**src/rtl/fmul_rsh_round_pipe.sv**
```systemverilog
// fmul_rsh_round_pipe: two-stage right-shift and round stage for subnormal fmul results.
// Extracts L/G/S and the one-bit-lower L/G/S used for after-rounding tininess. It
// applies the rounding mode and produces the rounded fraction, the carry into the
// minimum normal, inexact and underflow.
// Optional feature macro: FMUL_RSH_ROUND_SKID_EN adds a 1-entry input skid buffer.
// With the skid buffer, in_ready_o comes straight from a flop.
//
// Handshake: a beat transfers on any rising clk edge where valid and ready are both 1.
// A producer holds valid and its data stable until that transfer. Output data stays
// stable while out_valid_o=1 and out_ready_i=0.
module fmul_rsh_round_pipe #(
  parameter int MANT_W = 10,
  parameter int SIG_W  = 2 * (MANT_W + 1),
  parameter int RSH_W  = 4
) (
  input  logic              clk,
  input  logic              rst_n,
  input  logic              in_valid_i,
  output logic              in_ready_o,
  input  logic [SIG_W-1:0]  sig_mul_i,
  input  logic [RSH_W-1:0]  rsh_num_i,
  input  logic [2:0]        rm_i,
  input  logic              sign_i,
  output logic              out_valid_o,
  input  logic              out_ready_i,
  output logic [MANT_W-1:0] frac_o,
  output logic              carry_o,
  output logic              inexact_o,
  output logic              uf_o
);

  // Rounding increment for one L/G/S triple; rm values 5-7 fall back to RNE.
  function automatic logic inc_fn(input logic [2:0] rm, input logic sign,
                                  input logic l, input logic g, input logic s);
    case (rm)
      3'd1:    inc_fn = 1'b0;
      3'd2:    inc_fn = sign & (g | s);
      3'd3:    inc_fn = ~sign & (g | s);
      3'd4:    inc_fn = g;
      default: inc_fn = g & (l | s);
    endcase
  endfunction

  logic s1_valid, s2_valid;
  logic s1_adv, s2_adv;

  assign s2_adv = ~s2_valid | out_ready_i;
  assign s1_adv = ~s1_valid | s2_adv;

  // Beat source feeding S1: either the input port or the skid entry.
  logic              src_valid;
  logic [SIG_W-1:0]  src_sig;
  logic [RSH_W-1:0]  src_rsh;
  logic [2:0]        src_rm;
  logic              src_sign;

`ifdef FMUL_RSH_ROUND_SKID_EN
  logic              skid_valid;
  logic [SIG_W-1:0]  skid_sig;
  logic [RSH_W-1:0]  skid_rsh;
  logic [2:0]        skid_rm;
  logic              skid_sign;

  assign in_ready_o = ~skid_valid;
  assign src_valid  = skid_valid | in_valid_i;
  assign src_sig    = skid_valid ? skid_sig  : sig_mul_i;
  assign src_rsh    = skid_valid ? skid_rsh  : rsh_num_i;
  assign src_rm     = skid_valid ? skid_rm   : rm_i;
  assign src_sign   = skid_valid ? skid_sign : sign_i;

  // Skid entry: catches a beat accepted while S1 is blocked and drains it first.
  always_ff @(posedge clk or negedge rst_n) begin
    if (!rst_n) begin
      skid_valid <= 1'b0;
      skid_sig   <= '0;
      skid_rsh   <= '0;
      skid_rm    <= '0;
      skid_sign  <= 1'b0;
    end else if (skid_valid) begin
      if (s1_adv) skid_valid <= 1'b0;
    end else if (in_valid_i && !s1_adv) begin
      skid_valid <= 1'b1;
      skid_sig   <= sig_mul_i;
      skid_rsh   <= rsh_num_i;
      skid_rm    <= rm_i;
      skid_sign  <= sign_i;
    end
  end
`else
  assign in_ready_o = s1_adv;
  assign src_valid  = in_valid_i;
  assign src_sig    = sig_mul_i;
  assign src_rsh    = rsh_num_i;
  assign src_rm     = rm_i;
  assign src_sign   = sign_i;
`endif

  // S1 combinational: bit extraction at p = MANT_W + rsh. The shift zero-fills, so
  // indices past the product width read as 0.
  logic [SIG_W-1:0]  sh;
  logic              c_l, c_g, c_s, c_g_uf, c_s_uf, c_ones;
  logic [MANT_W-1:0] c_frac;

  always_comb begin
    sh     = src_sig >> src_rsh;
    c_l    = sh[MANT_W];
    c_g    = sh[MANT_W-1];
    c_g_uf = sh[MANT_W-2];
    c_frac = sh[MANT_W +: MANT_W];
    c_s    = 1'b0;
    c_s_uf = 1'b0;
    for (int i = 0; i < SIG_W; i++) begin
      if (i < MANT_W - 1 + int'(src_rsh)) c_s    = c_s    | src_sig[i];
      if (i < MANT_W - 2 + int'(src_rsh)) c_s_uf = c_s_uf | src_sig[i];
    end
    c_ones = (src_rsh == RSH_W'(1)) && (&src_sig[2*MANT_W:MANT_W]);
  end

  // S1 register; the lower L (L_uf) is the same bit as G, so it is stored once.
  logic              s1_l, s1_g, s1_s, s1_g_uf, s1_s_uf, s1_ones, s1_sign;
  logic [MANT_W-1:0] s1_frac;
  logic [2:0]        s1_rm;

  always_ff @(posedge clk or negedge rst_n) begin
    if (!rst_n) begin
      s1_valid <= 1'b0;
      s1_l     <= 1'b0;
      s1_g     <= 1'b0;
      s1_s     <= 1'b0;
      s1_g_uf  <= 1'b0;
      s1_s_uf  <= 1'b0;
      s1_ones  <= 1'b0;
      s1_sign  <= 1'b0;
      s1_frac  <= '0;
      s1_rm    <= '0;
    end else if (s1_adv) begin
      s1_valid <= src_valid;
      if (src_valid) begin
        s1_l    <= c_l;
        s1_g    <= c_g;
        s1_s    <= c_s;
        s1_g_uf <= c_g_uf;
        s1_s_uf <= c_s_uf;
        s1_ones <= c_ones;
        s1_sign <= src_sign;
        s1_frac <= c_frac;
        s1_rm   <= src_rm;
      end
    end
  end

  // S2 combinational: apply rounding and evaluate tininess after rounding.
  logic              inc, inc_uf, c_inexact, c_uf;
  logic [MANT_W:0]   rounded;

  always_comb begin
    inc       = inc_fn(s1_rm, s1_sign, s1_l, s1_g, s1_s);
    inc_uf    = inc_fn(s1_rm, s1_sign, s1_g, s1_g_uf, s1_s_uf);
    rounded   = {1'b0, s1_frac} + {{MANT_W{1'b0}}, inc};
    c_inexact = s1_g | s1_s;
    c_uf      = c_inexact & ~(s1_ones & inc_uf);
  end

  // S2 register drives the outputs directly.
  always_ff @(posedge clk or negedge rst_n) begin
    if (!rst_n) begin
      s2_valid  <= 1'b0;
      frac_o    <= '0;
      carry_o   <= 1'b0;
      inexact_o <= 1'b0;
      uf_o      <= 1'b0;
    end else if (s2_adv) begin
      s2_valid <= s1_valid;
      if (s1_valid) begin
        frac_o    <= rounded[MANT_W-1:0];
        carry_o   <= rounded[MANT_W];
        inexact_o <= c_inexact;
        uf_o      <= c_uf;
      end
    end
  end

  assign out_valid_o = s2_valid;

`ifndef SYNTHESIS
  // A zero shift count is outside the legal range of this stage.
  rsh_nonzero_a: assert property (@(posedge clk) disable iff (!rst_n)
    (in_valid_i && in_ready_o) |-> (rsh_num_i != '0));
`endif

endmodule

```
**config.mk**
```make
export PLATFORM = asap7
export DESIGN_NAME = fmul_rsh_round_pipe
export DESIGN_NICKNAME = d
export VERILOG_FILES = /design/src/rtl/fmul_rsh_round_pipe.sv
export SDC_FILE = /design/constraint.sdc
export NUM_CORES = 1
export LEC_CHECK = 0
export BUFFER_PORTS_ARGS = -buffer_cell BUFx3_ASAP7_75t_R
export CAP_MARGIN = 10
export CORE_ASPECT_RATIO = 1.4
export CORE_MARGIN = 1.5
export CORE_UTILIZATION = 55
export CORNER = WC
export CTS_CLUSTER_SIZE = 24
export DETAILED_ROUTE_END_ITERATION = 8
export HOLD_SLACK_MARGIN = 2.0
export PLACE_DENSITY_LB_ADDON = 0.3
export SLEW_MARGIN = 25
export SYNTH_ARGS = -nofsm -noshare
export SYNTH_HDL_FRONTEND = slang
export SYNTH_SLANG_ARGS = --single-unit
```
**constraint.sdc**
```tcl
# times in ps, capacitances in fF
create_clock -name clk -period 1372 [get_ports clk]
set_input_delay 343 -clock clk [delete_from_list [all_inputs] [get_ports clk]]
set_output_delay 343 -clock clk [all_outputs]
set_load 3 [all_outputs]
```
* After elaboration in Yosys (flattened, before gate mapping)
Cells that the tools add are included.
** Operators by class
- $add $sub $neg :: 3
- Order comparisons :: 44
- Equality and inequality tests :: 5
- Shift-type cells :: 1
- Multiplexer cells :: 46
- Bitwise logic cells :: 60
- Reductions and logical operators :: 4
** Operators by type and width (count)
- < comparator 5 x 32 -> 1 bit, first input constant :: 16
- < comparator 6 x 32 -> 1 bit, first input constant :: 10
- < comparator 4 x 32 -> 1 bit, first input constant :: 8
- < comparator 3 x 32 -> 1 bit, first input constant :: 4
- < comparator 1 x 32 -> 1 bit, first input constant :: 2
- < comparator 2 x 32 -> 1 bit, first input constant :: 2
- OR 1 bit :: 48
- two-way mux 1 bit :: 44
- right shift 22 x 4 -> 20 bit :: 1
- adder 10 x 1 -> 11 bit :: 1
- AND reduction 11 bit :: 1
- adder 4 x 4 -> 5 bit, first input constant :: 2
- < comparator 5 bit, first input constant :: 2
- AND 1 bit :: 8
- case mux 1 bit (4 select lines) :: 2
- == test 3 x 2 -> 1 bit, second input constant :: 2
- == test 4 x 1 -> 1 bit, second input constant :: 1
- inverter 1 bit :: 4
- AND reduction 2 bit :: 2
- == test 3 x 1 -> 1 bit, second input constant :: 1
- == test 3 bit, second input constant :: 1
- logical AND 1 bit :: 1
** Word-level totals
- Bits in registers :: 35
- Input bits :: 34
- Logic and storage cells :: 178

* Logic depth before layout (Yosys ltp)
- Depth after elaboration :: 45
- Gate-level depth with buffers :: 8

* Worst setup path after synthesis
No wires, ideal clock.
- Path type :: input to output
- From :: input port out_ready_i
- To :: output port in_ready_o
- Data arrival time :: 434.6 ps
- Data required time :: 1029.0 ps
- Setup slack :: 594.4 ps
- Cell stages on the path :: 2
- Cells stage by stage :: OR3x1 BUFx2
** Between the ends
- Word-level cells in the longest chain between the ends :: 2
** Ends and longest elaborated chain
- from (decl) :: line 25 : input logic out_ready_i,
- OR 1 bit :: line 47 : assign s2_adv = ~s2_valid | out_ready_i;
- OR 1 bit :: line 48 : assign s1_adv = ~s1_valid | s2_adv;
- to (decl) :: line 19 : output logic in_ready_o,
No other way between the ends.

* Worst setup path in the final report
Same ends and word-level chain as after synthesis.

==> impl_metrics.ini <==
[clock_tree]
clk_path_buf_depth = 2
cts_max_level = 2
cts_inserted_buffers = 5
clk_latency_ps = 74
cts_sinks = 34
clkSlewWorstSetupHoldPaths_ps = 41
hold_buffers = 0
cts_root_buf = BUFx2
cts_tree = built
postCtsResizedCells = 0
cts_setup_buffers = 0

[setup_path]
slowest_delay_ps = 82
cp_max_fo = 10
cp.arrival_ps = 506
crit_top_cell = BUFx3
path_cells = BUFx3, OR3x1, BUFx3
critPathKind = in -> out
end_kind = output pin
critPathRequiredTime_ps = 1029
critical_path.slowest_cell = OR3x1
start_kind = input port

[synth]
yosys_warnings = 1
synth-async-reset-ratio = 1.00
synthDistinctLibCells = 35
synthesis.area_um2 = 39.2
synthesis.instances = 312
yosysTopAreaCell = DFFASRHQNx1
synth_area_leaders = DFFASRHQNx1 (33%), AO21x1 (9.2%), AND2x2 (4.5%)
avgSynthCellArea_um2 = 0.126
synth-main-ff-cell = DFFASRHQNx1
synth-seq-cells = 34
ys_seq_area_frac = 0.329
yosysMostFrequentCell = AO21x1
yosysTopAreaCellShare = 0.329
synth_common_cells = AO21x1 (41), DFFASRHQNx1 (34), INVx1 (34)

[sta]
final_hold_viol_count = 0
fin_tns_setup_ps = 0
drv_slew = 0
grt_setup_unrepaired = no
min_period_ps = 849
setup_viol = 0
max-slew-margin-rel = 0.505
finalClockSkew_ps = 7.03
maxClockFrequency_mhz = 1180
finalCritPeriodShare = 0.619
tightest_slew_ps = 158

[routing]
avgViaCountPerCell = 6.62
drt-wirelength-per-cell_um = 1.67
drt-total-wl_um = 751
drtIter0Drc = 56
vias = 2987
drc = 0
detail-route-antenna-nets = 0
dr.pass1.iters = 3

[floorplan]
dieHeight_um = 13.0
io_pins = 49
die-area_um2 = 132
core_area_um2 = 68.8
fp.dieW_um = 10.1
num_rows = 36
start_util = 0.570

[run_status]
outcome = finished clean

[layout]
layout-drive-gt1-share = 0.351
utilization = 0.665
nets = 413
n_fill_cell = 405
antenna_cells = 0
area_delta_synth_final_pct = 16.8

[job]
maxCapViolCount = 0

[power]
total_leakage_power_nw = 436
powerDensity_mw_per_mm2 = 1360
irDropWorstVdd_v = 0.000313

[global_route]
grt_usage = 0.0711
grt_pass1_vias = 2923
grt_overflow = 0
grt_max_degree = 36
grt_pass1_wl_um = 1250

[min_path]
hold_path_class = reg -> reg

[place]
place_hpwl_um = 615
globalplace.congestion = 0.552
portBuffers = 48
worst max-delay path: cells and delay by family:
family | cells | cell delay (ps)
simple gates | 1 | 82
buf+inv | 2 | 79
path summary, 6_finish.rpt:
path	start	end	slack, ps	cells past startpoint
max	out_ready_i	in_ready_o	523	3
min	carry_o	carry_o	82	1
max reg2reg	s1_valid	s1_s_uf	871	6
min reg2reg	carry_o	carry_o	82	1
max in group asynchronous	rst_n	s1_ones	1049	1
min in group asynchronous	rst_n	s1_frac[6]	281	1
layer usage:
metal	up-vias	routed length, um	track usage
M7	-	0	0
M6	0	0	0
M5	0	38	0.0300
M4	31	63	0.0188
M3	146	407	0.161
M2	1608	241	0.134
M1	1202	-	-
cell families (layout without fill, tap and decap cells):
kind of cell | Yosys count | count (layout) | synth area share
adder cells (fa/ha/maj) | 2 | 2 | 0.00670
buffers and inverters | 56 | 90 | 0.0823
XOR/XNOR | 5 | 5 | 0.0205
other | 1 | 34 | 0.00112
flip-flops | 34 | 34 | 0.329
AND/OR/NAND/NOR | 102 | 102 | 0.236
AO/OA/AOI/OAI | 112 | 112 | 0.324
cell usage in the layout, fill, tap and decap left out, drive strengths merged, types with 4 or more instances in the layout:
cell type  count
AOI21          6
OA211         12
OR3           16
AND3          12
DFFASRHQN     34
INV           35
OR2           15
XOR2           4
AO221          8
OR4            7
AND2          20
OAI22          6
TIEHI         34
NAND2         14
NOR2          11
OA21          15
AO21          41
AO22           5
BUF           55
OAI21          9
AND4           5
state kept, by name, indices dropped and copies added, names as in the netlist:
| signal | cells |
|---|---|
| carry_o | 1 |
| frac_o | 10 |
| inexact_o | 1 |
| out_valid_o | 1 |
| s1_frac | 10 |
| s1_g | 1 |
| s1_g_uf | 1 |
| s1_ones | 1 |
| s1_rm | 3 |
| s1_s | 1 |
| s1_s_uf | 1 |
| s1_sign | 1 |
| s1_valid | 1 |
| uf_o | 1 |
metrics by stage:
| step | cell area (um2) | hold slack (ps) | power [W] | cells | worst slack (ps) |
|---|---|---|---|---|---|
| global placement | 45.2 | 82.5 | 0.0000517 | 444 | 524 |
| CTS | 45.7 | 82.6 | 0.0000622 | 451 | 524 |
| global route | 45.7 | 86.9 | 0.0000643 | 451 | 518 |
| finish | 45.7 | 81.5 | 0.0000620 | 451 | 523 |
| floorplan | 40.6 | 79.3 | 0.0000457 | 345 | 594 |
| detailed placement | 45.2 | 83.9 | 0.0000520 | 444 | 524 |
cell type report:
class,instances,area [um2],area share
clock buffer,7,0.510,0.0112
inverter,35,1.55,0.0338
multi-input combinational,221,23.0,0.503
sequential,34,12.9,0.282
tap,72,2.10,0.0459
tie,34,1.49,0.0325
timing repair buffer,48,4.20,0.0918
where the power goes:
group          internal [W]  switching, W
clock            0.00000400    0.00000655
sequential        0.0000219    0.00000279
combinational     0.0000133     0.0000130
total             0.0000392     0.0000224
Power figures use the tool's default switching activity.
